`src/rtl/iicmb_cmd_tracker.sv`:
```
// Passive Wishbone command tracker for IICMB: snoops CSR/CMDR traffic and irq_i to report command lifecycle events.
// Optional timeout timer is built only when IICMB_CMD_TIMEOUT_EN is defined.
module iicmb_cmd_tracker #(
    parameter int WB_ADDR_WIDTH  = 2,
    parameter int WB_DATA_WIDTH  = 8,
    parameter int TIMEOUT_CYCLES = 4096
) (
    input  logic                     clk_i,
    input  logic                     rst_i,
    input  logic                     irq_i,
    input  logic                     cyc_o,
    input  logic                     stb_o,
    input  logic                     we_o,
    input  logic                     ack_i,
    input  logic [WB_ADDR_WIDTH-1:0] adr_o,
    input  logic [WB_DATA_WIDTH-1:0] dat_o,
    input  logic [WB_DATA_WIDTH-1:0] dat_i,
    output logic [7:0]               csr_shadow,
    output logic                     cmd_active,
    output logic [2:0]               cmd_code,
    output logic                     cmd_done,
    output logic [3:0]               cmd_status,
    output logic [15:0]              cmd_count,
    output logic                     proto_err,
    output logic                     timeout_err
);

    typedef enum logic [1:0] {
        ST_DISABLED,
        ST_IDLE,
        ST_BUSY,
        ST_IRQ_SEEN
    } state_e;

    localparam logic [WB_ADDR_WIDTH-1:0] ADR_CSR  = WB_ADDR_WIDTH'(0);
    localparam logic [WB_ADDR_WIDTH-1:0] ADR_CMDR = WB_ADDR_WIDTH'(2);

    state_e      state_q, state_d;
    logic        irq_q;
    logic [7:0]  csr_shadow_q, csr_shadow_d;
    logic [2:0]  cmd_code_q, cmd_code_d;
    logic [3:0]  cmd_status_q, cmd_status_d;
    logic [15:0] cmd_count_q, cmd_count_d;
    logic        cmd_active_q, cmd_active_d;
    logic        cmd_done_q, cmd_done_d;
    logic        proto_err_q, proto_err_d;

    logic        wb_hs, csr_wr, cmdr_wr, cmdr_rd, wb_action;
    logic        irq_edge, rd_status_set;
    logic        start_cmd, complete_cmd, proto_evt, timeout_evt, timer_expired;
    logic        unused_bits;

    assign wb_hs         = cyc_o & stb_o & ack_i;
    assign csr_wr        = wb_hs & we_o & (adr_o == ADR_CSR);
    assign cmdr_wr       = wb_hs & we_o & (adr_o == ADR_CMDR);
    assign cmdr_rd       = wb_hs & ~we_o & (adr_o == ADR_CMDR);
    assign wb_action     = csr_wr | cmdr_wr | cmdr_rd;
    assign irq_edge      = irq_i & ~irq_q;
    assign rd_status_set = |dat_i[7:4];
    assign unused_bits   = ^{dat_i, dat_o, TIMEOUT_CYCLES[0]};

    always_ff @(posedge clk_i) begin
        if (rst_i) begin
            state_q      <= ST_DISABLED;
            irq_q        <= 1'b0;
            csr_shadow_q <= '0;
            cmd_code_q   <= '0;
            cmd_status_q <= '0;
            cmd_count_q  <= '0;
            cmd_active_q <= 1'b0;
            cmd_done_q   <= 1'b0;
            proto_err_q  <= 1'b0;
        end else begin
            state_q      <= state_d;
            irq_q        <= irq_i;
            csr_shadow_q <= csr_shadow_d;
            cmd_code_q   <= cmd_code_d;
            cmd_status_q <= cmd_status_d;
            cmd_count_q  <= cmd_count_d;
            cmd_active_q <= cmd_active_d;
            cmd_done_q   <= cmd_done_d;
            proto_err_q  <= proto_err_d;
        end
    end

    // Disable beats any handshake; a CSR/CMDR handshake masks an irq edge in the same cycle.
    always_comb begin
        state_d      = state_q;
        start_cmd    = 1'b0;
        complete_cmd = 1'b0;
        timeout_evt  = 1'b0;
        proto_evt    = cmdr_rd & dat_i[3];
        if (csr_wr && !dat_o[7]) begin
            state_d = ST_DISABLED;
        end else begin
            case (state_q)
                ST_DISABLED: begin
                    if (csr_wr) begin
                        state_d = ST_IDLE;
                    end else if (cmdr_wr) begin
                        proto_evt = 1'b1;
                    end
                end
                ST_IDLE: begin
                    if (cmdr_wr) begin
                        if (dat_o[2:0] != 3'b111) begin
                            state_d   = ST_BUSY;
                            start_cmd = 1'b1;
                        end else begin
                            proto_evt = 1'b1;
                        end
                    end
                end
                ST_BUSY: begin
                    if (cmdr_rd && rd_status_set) begin
                        state_d      = ST_IDLE;
                        complete_cmd = 1'b1;
                    end else begin
                        if (cmdr_wr) begin
                            proto_evt = 1'b1;
                        end
                        if (timer_expired) begin
                            state_d     = ST_IDLE;
                            timeout_evt = 1'b1;
                        end else if (irq_edge && !wb_action) begin
                            if (csr_shadow_q[6]) begin
                                state_d = ST_IRQ_SEEN;
                            end else begin
                                proto_evt = 1'b1;
                            end
                        end
                    end
                end
                ST_IRQ_SEEN: begin
                    if (cmdr_wr) begin
                        proto_evt = 1'b1;
                    end else if (cmdr_rd) begin
                        if (rd_status_set) begin
                            state_d      = ST_IDLE;
                            complete_cmd = 1'b1;
                        end else begin
                            proto_evt = 1'b1;
                        end
                    end
                end
                default: state_d = ST_DISABLED;
            endcase
        end
    end

    always_comb begin
        csr_shadow_d = csr_wr ? dat_o[7:0] : csr_shadow_q;
        cmd_code_d   = start_cmd ? dat_o[2:0] : cmd_code_q;
        cmd_status_d = complete_cmd ? dat_i[7:4] : cmd_status_q;
        cmd_count_d  = cmd_count_q;
        if (complete_cmd && (cmd_count_q != 16'hFFFF)) begin
            cmd_count_d = cmd_count_q + 16'd1;
        end
        cmd_active_d = (state_d == ST_BUSY) || (state_d == ST_IRQ_SEEN);
        cmd_done_d   = complete_cmd;
        proto_err_d  = proto_evt;
    end

`ifdef IICMB_CMD_TIMEOUT_EN
    localparam int TIMER_W = $clog2(TIMEOUT_CYCLES) + 1;
    localparam logic [TIMER_W-1:0] TIMER_LAST = TIMER_W'(TIMEOUT_CYCLES - 1);

    logic [TIMER_W-1:0] timer_q, timer_d;
    logic               timeout_err_q, timeout_err_d;

    assign timer_expired = (timer_q == TIMER_LAST);

    // Timer only advances while a command stays BUSY; it is frozen once the irq is seen.
    always_comb begin
        timer_d       = timer_q;
        timeout_err_d = timeout_err_q | timeout_evt;
        if (start_cmd || (state_d == ST_DISABLED)) begin
            timer_d = '0;
        end else if ((state_q == ST_BUSY) && (state_d == ST_BUSY) && !timer_expired) begin
            timer_d = timer_q + 1'b1;
        end
    end

    always_ff @(posedge clk_i) begin
        if (rst_i) begin
            timer_q       <= '0;
            timeout_err_q <= 1'b0;
        end else begin
            timer_q       <= timer_d;
            timeout_err_q <= timeout_err_d;
        end
    end

    assign timeout_err = timeout_err_q;
`else
    logic unused_timeout;

    assign timer_expired  = 1'b0;
    assign unused_timeout = timeout_evt;
    assign timeout_err    = 1'b0;
`endif

    assign csr_shadow = csr_shadow_q;
    assign cmd_active = cmd_active_q;
    assign cmd_code   = cmd_code_q;
    assign cmd_done   = cmd_done_q;
    assign cmd_status = cmd_status_q;
    assign cmd_count  = cmd_count_q;
    assign proto_err  = proto_err_q;

endmodule

```
`config.mk`:
```
export PLATFORM = ihp-sg13g2
export DESIGN_NAME = iicmb_cmd_tracker
export DESIGN_NICKNAME = d
export VERILOG_FILES = /design/src/rtl/iicmb_cmd_tracker.sv
export SDC_FILE = /design/constraint.sdc
export NUM_CORES = 1
export LEC_CHECK = 0
export BUFFER_PORTS_ARGS = -buffer_cell sg13g2_buf_2
export CAP_MARGIN = 20
export CORE_UTILIZATION = 52
export CTS_BUF_LIST = sg13g2_buf_16
export CTS_CLUSTER_DIAMETER = 40
export DETAILED_ROUTE_END_ITERATION = 10
export HOLD_SLACK_MARGIN = 0.15
export PLACE_DENSITY = 0.81
export SYNTH_ARGS = -nofsm -noshare
export SYNTH_HDL_FRONTEND = slang
export SYNTH_SLANG_ARGS = --single-unit
```
`constraint.sdc`:
```
create_clock -name clk_i -period 1.6 [get_ports clk_i]
set_input_delay 0.08 -clock clk_i [delete_from_list [all_inputs] [get_ports clk_i]]
set_output_delay 0.08 -clock clk_i [all_outputs]
set_load 0.01 [all_outputs]
```
`ihp-sg13g2_excerpts/config.mk`:
```
# From ihp-sg13g2/config.mk (excerpt)
# The design's config.mk overrides what is set with ?=.
export DONT_USE_CELLS += \
sg13g2_lgcp_1 \
sg13g2_sighold \
sg13g2_slgcp_1 \
sg13g2_dfrbp_2
export CORE_MARGIN ?= 17.5
export PLACE_DENSITY ?= 0.65
export MIN_ROUTING_LAYER    ?= Metal2
export MAX_ROUTING_LAYER    ?= Metal5
```
`ihp-sg13g2_excerpts/tech.lef`:
```
# From ihp-sg13g2/lef/sg13g2_tech.lef (excerpt)
LAYER Metal1
  TYPE ROUTING ;
  DIRECTION HORIZONTAL ;
  PITCH 0.42 ;
  WIDTH 0.16 ;
END Metal1
LAYER Metal2
  TYPE ROUTING ;
  DIRECTION VERTICAL ;
  PITCH 0.48 ;
  WIDTH 0.20 ;
END Metal2
LAYER Metal3
  TYPE ROUTING ;
  DIRECTION HORIZONTAL ;
  PITCH 0.42 ;
  WIDTH 0.20 ;
END Metal3
LAYER Metal4
  TYPE ROUTING ;
  DIRECTION VERTICAL ;
  PITCH 0.48 ;
  WIDTH 0.20 ;
END Metal4
LAYER Metal5
  TYPE ROUTING ;
  DIRECTION HORIZONTAL ;
  PITCH 0.42 ;
  WIDTH 0.20 ;
END Metal5
# From ihp-sg13g2/lef/sg13g2_stdcell.lef (excerpt)
SITE CoreSite
  CLASS CORE ;
  SIZE 0.48 BY 3.78 ;
END CoreSite
```
`ihp-sg13g2_excerpts/setRC.tcl`:
```
# From ihp-sg13g2/setRC.tcl (excerpt)
# Resistance in kohm and capacitance in pF, per um of wire. Final timing uses extracted values instead.
set_layer_rc -layer Metal2 -resistance 2.53519E-03 -capacitance 1.69121E-04
set_layer_rc -layer Metal3 -resistance 1.54329E-03 -capacitance 1.82832E-04
set_layer_rc -layer Metal4 -resistance 6.31424E-04 -capacitance 1.66454E-04
set_layer_rc -layer Metal5 -resistance 6.84051E-04 -capacitance 8.57431E-05
set_wire_rc -signal -resistance 2.07259E-03 -capacitance 1.73072E-04
set_wire_rc -clock -resistance 2.48603E-03 -capacitance 1.44812E-04
```
`ihp-sg13g2_excerpts/cells.lib`:
```
/* Excerpt of the cell library that the flow read, with its values unchanged. Cells: for some kinds
   of gate, the type with the most total area after synthesis of run 1. Some cells of the worst
   setup path after layout of run 1 are included. Some of that path's arcs have their delay table,
   in full. Other cells, attributes and tables are omitted. */
/* ihp-sg13g2/lib/sg13g2_stdcell_typ_1p20V_25C.lib */
library (sg13g2_stdcell_typ_1p20V_25C) {
  delay_model : table_lookup;
  capacitive_load_unit (1,pf);
  leakage_power_unit : "1pW";
  time_unit : "1ns";
  voltage_unit : "1V";
  nom_temperature : 25;
  nom_voltage : 1.2;
  operating_conditions (sg13g2_stdcell_typ_1p20V_25C) {
    process : 1;
    temperature : 25;
    voltage : 1.2;
  }
  lu_table_template (TIMING_DELAY_7x7ds1) {
    variable_1 : input_net_transition;
    variable_2 : total_output_net_capacitance;
  }
  cell (sg13g2_a21oi_1) {
    area : 9.072;
    cell_leakage_power : 114.477;
    pin (Y) {
      direction : "output";
      function : "!((A1*A2)+B1)";
      timing () {
        related_pin : "A1";
        timing_sense : negative_unate;
        timing_type : combinational;
        cell_rise (TIMING_DELAY_7x7ds1) {
          index_1 ("0.0186, 0.0966, 0.174, 0.3294, 0.6408, 1.263, 2.5074");
          index_2 ("0.001, 0.0234, 0.039, 0.0648, 0.108, 0.18, 0.3");
          values ( \
            "0.0469102, 0.178703, 0.268736, 0.417645, 0.666346, 1.08112, 1.77306", \
            "0.0726478, 0.211162, 0.301619, 0.450773, 0.700058, 1.11469, 1.80719", \
            "0.0867366, 0.238452, 0.33006, 0.479457, 0.728737, 1.14493, 1.8359", \
            "0.104241, 0.286579, 0.384197, 0.536899, 0.787412, 1.20277, 1.8944", \
            "0.123357, 0.362764, 0.476565, 0.644055, 0.90416, 1.32262, 2.015", \
            "0.142695, 0.469674, 0.613915, 0.814119, 1.10644, 1.5496, 2.25152", \
            "0.167298, 0.610371, 0.806202, 1.06678, 1.42268, 1.93598, 2.69387" \
          );
        }
      }
    }
    pin (A1) {
      direction : "input";
      capacitance : 0.00301392;
    }
    pin (A2) {
      direction : "input";
      capacitance : 0.00304949;
    }
    pin (B1) {
      direction : "input";
      capacitance : 0.00287829;
    }
  }
  cell (sg13g2_dfrbpq_1) {
    area : 48.9888;
    cell_leakage_power : 510.516;
    pin (Q) {
      direction : "output";
      function : "IQ";
    }
    pin (CLK) {
      direction : "input";
      capacitance : 0.00276968;
    }
    pin (D) {
      direction : "input";
      capacitance : 0.00141962;
    }
    pin (RESET_B) {
      direction : "input";
      capacitance : 0.00508666;
    }
    ff (IQ,IQN) {
      clear : "RESET_B'";
      clocked_on : "CLK";
      next_state : "D";
    }
  }
  cell (sg13g2_nand2_1) {
    area : 7.2576;
    cell_leakage_power : 81.2456;
    pin (Y) {
      direction : "output";
      function : "!(A*B)";
    }
    pin (A) {
      direction : "input";
      capacitance : 0.00288593;
    }
    pin (B) {
      direction : "input";
      capacitance : 0.00297812;
    }
  }
  cell (sg13g2_nor2b_2) {
    area : 12.7008;
    pin (Y) {
      direction : "output";
      function : "!(A+!B_N)";
      timing () {
        related_pin : "A";
        timing_sense : negative_unate;
        timing_type : combinational;
        cell_fall (TIMING_DELAY_7x7ds1) {
          index_1 ("0.0186, 0.0966, 0.174, 0.3294, 0.6408, 1.263, 2.5074");
          index_2 ("0.001, 0.0468, 0.078, 0.1296, 0.216, 0.36, 0.6");
          values ( \
            "0.0200522, 0.0762119, 0.112291, 0.171912, 0.271965, 0.438044, 0.715133", \
            "0.0392955, 0.122412, 0.161426, 0.222074, 0.321781, 0.488043, 0.765435", \
            "0.0494213, 0.157155, 0.202748, 0.268606, 0.370846, 0.537196, 0.814311", \
            "0.06187, 0.209249, 0.267419, 0.347226, 0.46118, 0.633665, 0.911071", \
            "0.0779327, 0.285803, 0.365152, 0.469308, 0.611523, 0.81034, 1.10478", \
            "0.0969394, 0.391791, 0.504998, 0.648573, 0.839886, 1.09313, 1.44283", \
            "0.116019, 0.526807, 0.692118, 0.90115, 1.1668, 1.51546, 1.96978" \
          );
        }
      }
    }
    pin (A) {
      direction : "input";
      capacitance : 0.00567165;
    }
    pin (B_N) {
      direction : "input";
      capacitance : 0.00268047;
    }
  }
}
```
# After elaboration in Yosys (flattened, before gate mapping)
# Index checks and enable logic that the tools add are counted.
# W data, S select, Z words.
[totals]
regBits = 37
input_bits = 25
[classes]
eq_ne = 8
n_addsub = 1
mux = 33
bitwise = 13
reduce_logical = 10
[ops]
columns = ["op", "n"]
rows = [
  ["$mux W1", 20],
  ["$mux W2", 10],
  ["$add A16 B1 Y16 const B", 1],
  ["$ne A16 B16 Y1 const B", 1],
  ["$eq A2 B2 Y1 const B", 5],
  ["$and A1 B1 Y1", 9],
  ["$pmux W2 S4", 1],
  ["$logic_and A1 B1 Y1", 4],
  ["$logic_not A2 Y1", 2],
  ["$pmux W1 S4", 1],
  ["$reduce_or A4 Y1", 1],
  ["$ne A3 B3 Y1 const B", 1],
  ["$eq A2 B1 Y1 const B", 1],
  ["$logic_not A1 Y1", 2],
  ["$not A1 Y1", 2],
  ["$or A1 B1 Y1", 2],
  ["$pmux W1 S2", 1],
  ["$logic_or A1 B1 Y1", 1],
]

# Depth between registers and ports, before layout
# Gate-level depths: netlist of run 1.
[depth]
ltp_word = 14
ltp_mapped = 7
mapped_depth_nobuf = 5

# Least setup slack after synthesis of run 1
# No wires, ideal clock.
[synth_path]
path_type = "register -> register"
start = "register cmd_count_q[1], in the netlist cmd_count[1]"
end = "register cmd_count_q[6], in the netlist cmd_count[6]"
setup_time_ns = 0.127
path_stages_with_launch = 7
t_required_ns = 1.473
slack_ns = 0.447
t_arrival_ns = 1.026
path_buffers = 1
path_cell_list = "dfrbpq_1 > and4_1 > and3_1 > nand3_1 > buf_2 > or4_1 > o21ai_1"
[synth_via]
elab_chain_len = 2
[synth_rtl]
columns = ["element", "line", "text"]
rows = [
  ["start: declaration", "43", "logic [15:0] cmd_count_q, cmd_count_d;"],
  ["start signal: assignment", "79", "cmd_count_q <= cmd_count_d;"],
  ["branches (longest 2 deep; another with $add A16 B1 Y16)", "n/a", ""],
]
# Parallel ways; which one is timed is not known.
# A chain may end at the register's enable or synchronous reset.

# Final worst setup path of run 1
[layout_path]
start = "input port dat_i[7]"
end = "register cmd_count_q[13], in the netlist cmd_count[13]"
[layout_via]
elab_chain_len = 7
[layout_rtl]
columns = ["element", "line", "text"]
rows = [
  ["start: declaration", "17", "input logic [WB_DATA_WIDTH-1:0] dat_i,"],
  ["$reduce_or A4 Y1 (*)", "59", "assign rd_status_set = |dat_i[7:4];"],
  ["$mux W1", "138", "if (rd_status_set) begin"],
  ["$mux W1", "137", "end else if (cmdr_rd) begin"],
  ["$mux W1", "135", "if (cmdr_wr) begin"],
  ["$pmux W1 S2 (*)", "96", "case (state_q)"],
  ["$mux W1 (*)", "93", "if (csr_wr && !dat_o[7]) begin"],
  ["$logic_and A1 B1 Y1 (*)", "156", "if (complete_cmd && (cmd_count_q != 16'hFFFF)) begin"],
]
# Every way passes the cells marked *; elsewhere a longest branch is shown, timed or not.

# Cells and area after synthesis of run 1, for the excerpt's cell types
[synth_cell_usage]
columns = ["cell", "n", "area_um2"]
rows = [
  ["dfrbpq_1", 36, 1763.6],
  ["nand2_1", 31, 225.0],
  ["a21oi_1", 24, 217.7],
  ["nor2b_2", 2, 25.4],
  ["types not in the excerpt (26)", 111, 1097.7],
  ["all cells", 204, 3329.4],
]

# Cell delays on the worst setup path of the routed design of run 1
# With extracted wires. A load is pins plus wire; the timer also models wire resistance, so a delay can differ from the table's value at that load.
[layout_launch]
path_type = "input -> register"
input_arrival_ns = 0.0800
[layout_arcs]
columns = ["cell", "arc", "edge_in_out", "wire_delay_in_ns", "in_slew_ns", "fanout", "output_load_pF", "arc_delay_ns", "out_arrival_ns"]
rows = [
  ["dlygate4sd3_1", "A -> X", "fall -> fall", 0.0000, 0.0001, 1, 0.0045, 0.3610, 0.4410],
  ["buf_2", "A -> X", "fall -> fall", 0.0000, 0.0411, 2, 0.0072, 0.0798, 0.5209],
  ["nor4_1", "A -> Y", "fall -> rise", 0.0000, 0.0248, 4, 0.0229, 0.3781, 0.8991],
  ["nor2b_2", "A -> Y", "rise -> fall", 0.0004, 0.4238, 3, 0.0118, 0.1057, 1.0051],
  ["nand3_1", "B -> Y", "fall -> rise", 0.0001, 0.0831, 8, 0.0342, 0.1594, 1.1646],
  ["buf_2", "A -> X", "rise -> rise", 0.0001, 0.1551, 6, 0.0231, 0.1466, 1.3114],
  ["o21ai_1", "A1 -> Y", "rise -> fall", 0.0002, 0.0603, 1, 0.0048, 0.0777, 1.3893],
  ["a21oi_1", "A1 -> Y", "fall -> rise", 0.0001, 0.0528, 1, 0.0047, 0.0802, 1.4696],
]
[layout_capture]
t_arrival_ns = 1.4696
t_required_ns = 1.6253
slack_ns = 0.1557

==> summary.txt, run 1 <==
Status
  • Outcome: completed

STA
  • Slew Limit Fails: 0
  • Final setup margin: 0.1557 ns
  • Final Hold Violating Endpoints: 0
  • Minimum clock period after layout: 1.444 ns
  • Count of final setup violators: 0
  • Total Negative Setup Slacks: 0 ns
  • Pins over their fanout limit: 0
  • Max_slew headroom: 83.10%
  • Maximum operating frequency: 692.4 MHz
  • RSZ-0062 raised after global routing: no
  • Pin slew with the least headroom to its limit: 0.4238 ns
  • Post-Route Skew: 0.001719 ns
  • Part of the cycle the worst path needs: 90.27%

Job
  • Maximum Capacitance Violations: 0

Yosys
  • Cell Area, Synth: 0.003329 mm2
  • Synth Register Bits: 36
  • Number of different library cells in the post-synthesis netlist: 30
  • Top cells by instance count after synthesis: 36 x sg13g2_dfrbpq_1, 31 x sg13g2_nand2_1, 24 x sg13g2_a21oi_1, 16 x sg13g2_nor2_1, 12 x sg13g2_o21ai_1
  • Post-Syn Area per Cell: 16.32 um2
  • Gate Count Post-Synth: 204
  • Share of the synthesized area in the top cell type: 52.97%
  • Leading register cell type out of synthesis: sg13g2_dfrbpq_1
  • Post-synthesis cell type with the largest combined area: sg13g2_dfrbpq_1
  • Fraction of the yosys area taken by sequential cells: 52.97%
  • Synth Warn #: 1
  • Largest cells by area after synthesis: sg13g2_dfrbpq_1 53%, sg13g2_nand2_1 6.8%, sg13g2_a21oi_1 6.5%, sg13g2_nand4_1 3.6%, sg13g2_nor2_1 3.5%
  • Top-count cell post-synth: sg13g2_dfrbpq_1

Route
  • Vias/cell: 5.447
  • Detailed-route via count: 1743
  • Iteration count of the initial detailed-routing pass: 4
  • Metal4 wirelength from detailed routing: 255 um
  • Number of nets with antenna violations after routing: 0
  • Metal3 Routed Length: 2696 um
  • Average wire length per cell after detail routing: 22.15 um
  • Residual DRC count: 0
  • Length of routed wiring on Metal2: 4126 um
  • DRT Wirelength: 7088 um
  • Initial drt markers: 126

Die
  • Initial core utilization: 55.27%
  • Floorplan die area: 0.01323 mm2
  • DIE HEIGHT: 115.0 um
  • Number of I/O pins: 60
  • Number of well-tap cells placed: 0
  • Row count: 20
  • Core Box Area: 0.006024 mm2
  • Horizontal extent of the die: 115.0 um

GRT
  • Initial antenna violation count: 0
  • Pin count of the biggest net entering global routing: 9
  • Number of global-route vias before repair: 1677
  • Global-route wire length before repair: 11170 um
  • Overall Global Routing Usage: 7.800%
  • Overflow after GRT: 0

Pwr
  • Leakage power summed over all cells: 115.2 nW
  • Power per cell area: 514.6 mW/mm2
  • Worst ir drop on vdd: 4.240 mV
  • Post-layout total power: 2.427 mW

Worst hold path
  • Type of the most critical hold path: in2reg
  • Cells on Worst Hold Path: 3

Clock network
  • Reg clk slew, reported paths: 0.02 ns
  • Deepest level of the CTS H-tree: 3
  • CTS tree: built
  • Clock Latency Late Sink: 0.16 ns
  • Total setup buffers inserted after CTS: 0
  • Longest Clk Path Bufs: 2
  • Clock sinks: 36
  • Clock root buffer master: sg13g2_buf_16
  • Number of buffers created by CTS: 9

Setup path
  • CP Launch Type: primary input
  • Worst R2R Path Depth: 6
  • CP max stage cell: sg13g2_nor4_1
  • Highest cell delay on the worst timing path: 0.38 ns
  • Buffers and inverters on the worst path: 3
  • Delay-heaviest family, CP: simple AND/OR/NAND/NOR gates
  • CP cell instances: dlygate4sd3_1 > buf_2 > nor4_1 > nor2b_2 > nand3_1 > buf_2 > o21ai_1 > a21oi_1
  • Worst Path Max Fanout: 8
  • Critical path depth: 8
  • Crit. End Element: flop
  • Type of the worst setup path: in2reg
  • Arr. time, crit path: 1.47 ns
  • Required time worst endpoint: 1.63 ns
  • Most frequent cell on the critical path: sg13g2_buf_2

Place
  • Port Buffers: 55
  • Placed Instance Area: 0.004075 mm2
  • HPWL after detailed placement: 5235 um
  • Dpl ws: 0.1994 ns
  • Global placement routability congestion: 0.5222

Cells and area
  • N_diodes: 0
  • Final-layout fill cell count: 256
  • Final net count: 343
  • Area delta synth->final: 41.69%
  • Share of final-layout standard cells stronger than drive strength 1: 21.56%
  • Cell area after layout: 0.004717 mm2
-- power breakdown --
part           internal [mW]  switching, mW
sequential              1.22       0.000974
clock                  0.823          0.302
combinational         0.0382         0.0386
total                   2.09          0.342
-- sequential cells by signal, summed over array words and instances, names as in the netlist --
name and flops:
cmd_count 16, state_q 2, cmd_status 4, proto_err 1, csr_shadow 8, cmd_done 1
irq_q 1, cmd_code 3
-- per-layer routing --
metal   up-vias  part of all wire, %  track usage, %
Metal5        -                 0.13               0
Metal4        2                  3.6               0
Metal3       56                   38           10.26
Metal2      743                   58           22.43
Metal1      942                    -               -
-- area by class of cell --
type / instances / area, um2 / area share [%]
Sequential cell: 36 / 1764 / 37.38
Multi-Input combinational cell: 151 / 1442 / 30.58
Timing Repair Buffer: 78 / 785.6 / 16.65
Clock buffer: 9 / 408.2 / 8.654
Tie cell: 37 / 268.5 / 5.692
Inverter: 5 / 27.22 / 0.5769
Clock inverter: 4 / 21.77 / 0.4615
-- path summary, 6_finish.rpt --
check | startpoint | end | slack, ns
worst max-delay path | dat_i[7] | cmd_count[13] | 0.16
worst min-delay path | dat_o[7] | csr_shadow[7] | 0.20
worst max register to register | cmd_count[1] | cmd_count[13] | 0.18
worst min register to register | csr_shadow[7] | csr_shadow[7] | 0.30
-- placed cells by master, fill, tap and decap left out, drive strengths merged --
cell / instances
nand2: 31
nand4: 11
nor4: 6
dlygate4sd3: 13
inv: 9
or2: 1
nand3b: 1
o21ai: 12
or4: 1
dfrbpq: 36
buf: 74
a221oi: 1
mux2: 1
and4: 6
nand3: 10
and3: 2
nor3: 4
nor2: 16
nand2b: 2
tiehi: 36
nor2b: 10
or3: 6
tielo: 1
xnor2: 5
and2: 1
a21oi: 24
-- cell families (layout without fill, tap and decap cells) --
group	after synthesis	after routing	synth area share (%)
flip-flops	36	36	52.97
AO/OA/AOI/OAI	37	37	10.25
buffers and inverters	15	96	3.270
XOR/XNOR	5	5	2.180
AND/OR/NAND/NOR	108	108	30.35
other	2	37	0.4360
multiplexers	1	1	0.5450
-- timing repair --
item / CTS / global route
hold buffers: 13 / 0
hold endpoints to repair: 17 / 0
gates resized for setup: 0 / 0
-- stage by stage --
stage / hold WS (ns) / util [%] / cells
6_report: 0.2014 / 78.31 / 320
5_1_grt: 0.2260 / 78.31 / 320
4_1_cts: 0.1929 / 78.31 / 320
3_5_place_dp: 0.2378 / 67.65 / 294
3_3_place_gp: 0.2379 / 67.65 / 294
2_1_floorplan: 0.1701 / - / 239
-- tightest hold or removal path, stage by stage --
cell and delay (ns):
sg13g2_buf_2 0.05, sg13g2_o21ai_1 0.10, sg13g2_a21oi_1 0.06
Power figures use the tool's default switching activity.
==> inputs of run 2 (changes only) <==
--- a/config.mk
+++ b/config.mk
@@ -6,12 +6,12 @@
 export NUM_CORES = 1
 export LEC_CHECK = 0
 export BUFFER_PORTS_ARGS = -buffer_cell sg13g2_buf_2
-export CAP_MARGIN = 20
 export CORE_UTILIZATION = 52
 export CTS_BUF_LIST = sg13g2_buf_16
 export CTS_CLUSTER_DIAMETER = 40
 export DETAILED_ROUTE_END_ITERATION = 10
 export HOLD_SLACK_MARGIN = 0.15
+export MAX_ROUTING_LAYER = Metal4
 export PLACE_DENSITY = 0.81
 export SYNTH_ARGS = -nofsm -noshare
 export SYNTH_HDL_FRONTEND = slang
==> run 2 against run 1 <==
  * Design area did not move
  * Count of clock-buffer cells in the layout did not move
  * Combinational power barely moved
  * Register-to-register slack barely moved
  * Global-route usage rose by 3.0 points
  * Non-clock buffer count did not move
  * Critical path depth did not move
  * Sequential share of layout area did not move
==> summary.txt, run 2 (same netlist as run 1, synthesis figures left out) <==
Setup path
  • Buffers and inverters on the worst path: 3
  • Required time worst endpoint: 1.62 ns
  • Arr. time, crit path: 1.46 ns
  • Critical path depth: 8
  • Delay-heaviest family, CP: simple AND/OR/NAND/NOR gates
  • Crit. End Element: flop
  • Most frequent cell on the critical path: sg13g2_buf_2
  • Worst setup path endpoint: cmd_count[13]
  • Highest cell delay on the worst timing path: 0.37 ns
  • Launch point of the worst reg-to-reg path: cmd_count[1]
  • CP Launch Type: primary input
  • CP max stage cell: sg13g2_nor4_1
  • Worst Path Max Fanout: 8
  • Crit. Startpoint: dat_i[7]
  • Type of the worst setup path: in2reg
  • Worst reg2reg endpoint: cmd_count[13]
  • Worst R2R Path Depth: 6
  • Slack of the worst reg-to-reg path: 0.17 ns
  • CP cell instances: dlygate4sd3_1 > buf_2 > nor4_1 > nor2b_2 > nand3_1 > buf_2 > o21ai_1 > a21oi_1

Cells and area
  • Commonest non-fill, non-tap cell in the layout: sg13g2_buf_2
  • Post-Layout Cell Count: 320
  • Share of final-layout standard cells stronger than drive strength 1: 21.56%
  • Number of flip-flops under the largest register name: 16
  • Commonest cells after routing, fill and taps aside: 56 x sg13g2_buf_2, 36 x sg13g2_dfrbpq_1, 36 x sg13g2_tiehi
  • Area delta synth->final: 41.69%
  • Final net count: 343
  • N_diodes: 0

Route
  • Vias/cell: 5.469
  • Metal3 Routed Length: 2749 um
  • Number of nets with antenna violations after routing: 0
  • DRT Wirelength: 7110 um
  • Iteration count of the initial detailed-routing pass: 4
  • Metal4 wirelength from detailed routing: 161 um
  • Residual DRC count: 0
  • Initial drt markers: 87
  • Length of routed wiring on Metal2: 4199 um
  • Average wire length per cell after detail routing: 22.22 um
  • Detailed-route via count: 1750

GRT
  • Number of global-route vias before repair: 1690
  • Overall Global Routing Usage: 10.83%
  • Initial antenna violation count: 0
  • Overflow after GRT: 0
  • Pin count of the biggest net entering global routing: 9
  • Global-route wire length before repair: 11170 um

Clock network
  • CTS tree: built
  • Reg clk slew, reported paths: 0.02 ns
  • Total setup buffers inserted after CTS: 0
  • Number of cells upsized or downsized after cts: 0
  • Clock sinks: 36
  • Deepest level of the CTS H-tree: 3
  • Clock Latency Late Sink: 0.16 ns
  • Hold-fix buffer count after cts: 13
  • Longest Clk Path Bufs: 2
  • Number of buffers created by CTS: 9
  • Clock root buffer master: sg13g2_buf_16

STA
  • Part of the cycle the worst path needs: 89.62%
  • Post-Route Skew: 0.001623 ns
  • Minimum clock period after layout: 1.434 ns
  • Final Hold Violating Endpoints: 0
  • Count of final setup violators: 0
  • Maximum operating frequency: 697.4 MHz
  • Total Negative Setup Slacks: 0 ns
  • Slew Limit Fails: 0
  • RSZ-0062 raised after global routing: no
  • Pin slew with the least headroom to its limit: 0.4152 ns
  • Max_slew headroom: 83.44%
  • Final worst hold slack: 0.1978 ns
  • Pins over their fanout limit: 0

Job
  • Maximum Capacitance Violations: 0

Status
  • Outcome: completed

Pwr
  • Internal power: 2.085 mW
  • Leakage power summed over all cells: 115.2 nW
  • Power per cell area: 514.2 mW/mm2
  • Sw Pwr: 340.3 uW
  • Post-layout total power: 2.426 mW
  • Combinational share of power: 3.2%
  • Clock network fraction of design power: 46.3%
  • Seq pwr share: 50.5%
  • Switching share of total power: 14.03%
  • Worst ir drop on vdd: 4.219 mV

Worst hold path
  • Type of the most critical hold path: in2reg

Place
  • Cell Count Post-Placement: 294
  • HPWL after detailed placement: 5235 um
  • Global placement routability congestion: 0.6494
  • Port Buffers: 55

Die
  • Core Box Area: 0.006024 mm2
  • Number of I/O pins: 60
  • Horizontal extent of the die: 115.0 um
  • Floorplan die area: 0.01323 mm2
  • Initial core utilization: 55.27%
  • Row count: 20
  • Number of well-tap cells placed: 0
  • DIE HEIGHT: 115.0 um
==> run 2: cell counts in the layout (fill, tap and decap cells not counted) <==
No cell type changed its count.
==> run 2: metal layers <==
metal | GRT usage [%] | vias to the layer above | share of wire (%)
Metal2 | 22.32 | 773 | 59
Metal3 | 10.32 | 36 | 39
Metal1 | - | 941 | -
Metal5 | - | - | 0
Metal4 | 0 | 0 | 2.3
==> run 2: layout make-up <==
type / count / area, um2
tie: 37 / 268.5
multi-input combinational: 151 / 1442
inverter: 5 / 27.22
sequential: 36 / 1764
fill: 256 / 1306
clock buffer: 9 / 408.2
timing repair buffer: 78 / 785.6
clock inverter: 4 / 21.77
==> run 2: worst min path at each step <==
stage,endpoint,slack (ns),from,cells after the start
2_1_floorplan,irq_q,0.17,irq_i,1
3_3_place_gp,cmd_count[9],0.24,rst_i,2
3_5_place_dp,cmd_count[8],0.24,rst_i,2
4_1_cts,csr_shadow[7],0.19,dat_o[7],3
5_1_grt,csr_shadow[7],0.23,dat_o[7],3
6_report,csr_shadow[7],0.20,dat_o[7],3
==> run 2: worst min-delay path, cell delays in order <==
cell	delay, ns
sg13g2_buf_2	0.05
sg13g2_o21ai_1	0.10
sg13g2_a21oi_1	0.06
==> run 2: metrics by stage <==
step | instance area [um2] | setup slack [ns] | utilization, %
after CTS | 4717 | 0.1830 | 78.31
after global routing | 4717 | 0.05423 | 78.31
final | 4717 | 0.1661 | 78.31
after detailed placement | 4075 | 0.1994 | 67.65
after global placement | 4075 | 0.2580 | 67.65
after floorplan | 3583 | 0.4471 | -
==> run 2: power groups by stage <==
stage | clock [mW] | sequential (mW) | combinational [mW]
finish | 1.12 | 1.23 | 0.0770
detailed placement | 0 | 1.23 | 0.0533
global route | 1.17 | 1.23 | 0.0843
CTS | 1.14 | 1.23 | 0.0729
floorplan | 0 | 1.23 | 0.0263
global placement | 0 | 1.23 | 0.0523
==> inputs of run 3 (changes only) <==
--- a/config.mk
+++ b/config.mk
@@ -5,11 +5,11 @@
 export SDC_FILE = /design/constraint.sdc
 export NUM_CORES = 1
 export LEC_CHECK = 0
-export BUFFER_PORTS_ARGS = -buffer_cell sg13g2_buf_2
-export CORE_UTILIZATION = 52
+export CORE_UTILIZATION = 61
 export CTS_BUF_LIST = sg13g2_buf_16
 export CTS_CLUSTER_DIAMETER = 40
 export DETAILED_ROUTE_END_ITERATION = 10
+export DONT_BUFFER_PORTS = 1
 export HOLD_SLACK_MARGIN = 0.15
 export MAX_ROUTING_LAYER = Metal4
 export PLACE_DENSITY = 0.81
==> run 3 against run 2 <==
  * Critical endpoint is now cmd_count[11]
  * Sequential cell count unchanged
  * Utilization increased by 2.4 points
  * First-iteration DRC count shrank 1.1%
  * Clock power about the same
  * Worst setup slack worse by 0.015 ns
  * Final cell count fell by 16%
  * Sequential share of layout area rose by 4.0 points
  * Combinational power is 24% lower
  * Clock skew hardly changed
  * Die area decreased by 10%
  * Power decreased by 0.64%
==> summary.txt, run 3 (same netlist as run 1, synthesis figures left out) <==
Status
  • Outcome: completed

Route
  • Iteration count of the initial detailed-routing pass: 4
  • Initial drt markers: 86
  • Vias/cell: 6.049
  • Average wire length per cell after detail routing: 24.90 um
  • Detailed-route via count: 1621
  • Residual DRC count: 0
  • Number of nets with antenna violations after routing: 0
  • DRT Wirelength: 6674 um

Clock network
  • CTS tree: built
  • Longest Clk Path Bufs: 2
  • Number of cells upsized or downsized after cts: 0
  • Reg clk slew, reported paths: 0.02 ns
  • Number of buffers created by CTS: 9
  • Clock Latency Late Sink: 0.16 ns
  • Hold-fix buffer count after cts: 15
  • Deepest level of the CTS H-tree: 3
  • Total setup buffers inserted after CTS: 0
  • Clock sinks: 36
  • Clock root buffer master: sg13g2_buf_16

STA
  • Slew Limit Fails: 0
  • Maximum operating frequency: 690.3 MHz
  • RSZ-0062 raised after global routing: no
  • Count of final setup violators: 0
  • Pin slew with the least headroom to its limit: 0.3803 ns
  • Part of the cycle the worst path needs: 90.54%
  • Max_slew headroom: 84.83%
  • Total Negative Setup Slacks: 0 ns
  • Post-Route Skew: 0.001835 ns
  • Final Hold Violating Endpoints: 0
  • Pins over their fanout limit: 0
  • Minimum clock period after layout: 1.449 ns

Place
  • Cell Count Post-Placement: 235
  • Global placement routability congestion: 0.6330
  • HPWL after detailed placement: 4825 um
  • Port Buffers: 0

Cells and area
  • Final-layout fill cell count: 202
  • Number of flip-flops under the largest register name: 16
  • N_diodes: 0
  • Area delta synth->final: 27.85%
  • Post-Layout Cell Count: 268
  • Share of final-layout standard cells stronger than drive strength 1: 4.851%
  • Final net count: 291
  • Commonest cells after routing, fill and taps aside: 36 x sg13g2_dfrbpq_1, 36 x sg13g2_tiehi, 31 x sg13g2_nand2_1

Job
  • Maximum Capacitance Violations: 0

Die
  • Number of well-tap cells placed: 0
  • DIE HEIGHT: 108.9 um
  • Core Box Area: 0.005274 mm2
  • Initial core utilization: 63.12%
  • Row count: 19
  • Number of I/O pins: 60
  • Horizontal extent of the die: 108.9 um
  • Floorplan die area: 0.01185 mm2

Pwr
  • Power per cell area: 566.2 mW/mm2
  • Leakage power summed over all cells: 93.48 nW
  • Post-layout total power: 2.410 mW
  • Worst ir drop on vdd: 13.02 mV

GRT
  • Overflow after GRT: 0
  • Number of global-route vias before repair: 1511
  • Initial antenna violation count: 0
  • Global-route wire length before repair: 10200 um
  • Overall Global Routing Usage: 10.79%
  • Pin count of the biggest net entering global routing: 34

Worst hold path
  • Cells on Worst Hold Path: 3
  • Type of the most critical hold path: in2reg

Setup path
  • Worst Path Max Fanout: 8
  • Arr. time, crit path: 1.48 ns
  • Crit. End Element: flop
  • Required time worst endpoint: 1.63 ns
  • CP Launch Type: flop
  • Type of the worst setup path: reg2reg
  • Worst R2R Path Depth: 6
run 3: cell types whose count changed in the layout (fill, tap and decap cells not counted), sizes merged:
cell | previous run | this run
buf | 74 | 20
dlygate4sd3 | 13 | 15
run 3: area by class of cell:
cell class              instances  area, um2  share of cell area [%]
clock inverters                 4      21.77                  0.5115
repair buffers                 26      324.8                   7.630
multi-input cells             151       1442                   33.89
clock buffers                   9      408.2                   9.591
inverters                       5      27.22                  0.6394
tie cells                      37      268.5                   6.309
flip-flops and latches         36       1764                   41.43
run 3: layer usage:
metal | global-route usage (%) | up-vias | wire length (um)
Metal5 | - | - | 0
Metal4 | 0.08084 | 0 | 163
Metal3 | 10.19 | 42 | 2701
Metal2 | 22.31 | 744 | 3809
Metal1 | - | 835 | -
run 3: stage by stage:
stage / worst slack (ns) / hold WS (ns) / area [um2] / utilization (%)
after global placement: 0.2436 / 0.1459 / 3545 / 67.22
after global routing: 0.05343 / 0.1783 / 4257 / 80.70
final: 0.1514 / 0.1588 / 4257 / 80.70
after floorplan: 0.4471 / 0.1701 / 3583 / -
after CTS: 0.1626 / 0.1569 / 4220 / 80.01
after detailed placement: 0.2040 / 0.1484 / 3545 / 67.22
run 3: critical path, stage by stage, from the launching register on:
cell and delay (ns):
sg13g2_dfrbpq_1 0.27, sg13g2_and4_1 0.19, sg13g2_and3_1 0.14, sg13g2_nand3_1 0.28, sg13g2_buf_1 0.20, sg13g2_or3_1 0.17, sg13g2_a21oi_1 0.07
run 3: worst paths after layout:
kind	to	startpoint	slack, ns
worst min-delay path	csr_shadow[5]	stb_o	0.16
worst min register to register	cmd_status[2]	cmd_status[2]	0.33
worst max-delay path	cmd_count[11]	cmd_count[0]	0.15
worst max register to register	cmd_count[11]	cmd_count[0]	0.15
run 3: where the power goes:
| part | internal (mW) | total, mW | switching (mW) |
|---|---|---|---|
| registers | 1.22 | 1.23 | 0.00168 |
| clock network | 0.823 | 1.13 | 0.303 |
| logic | 0.0277 | 0.0587 | 0.0309 |
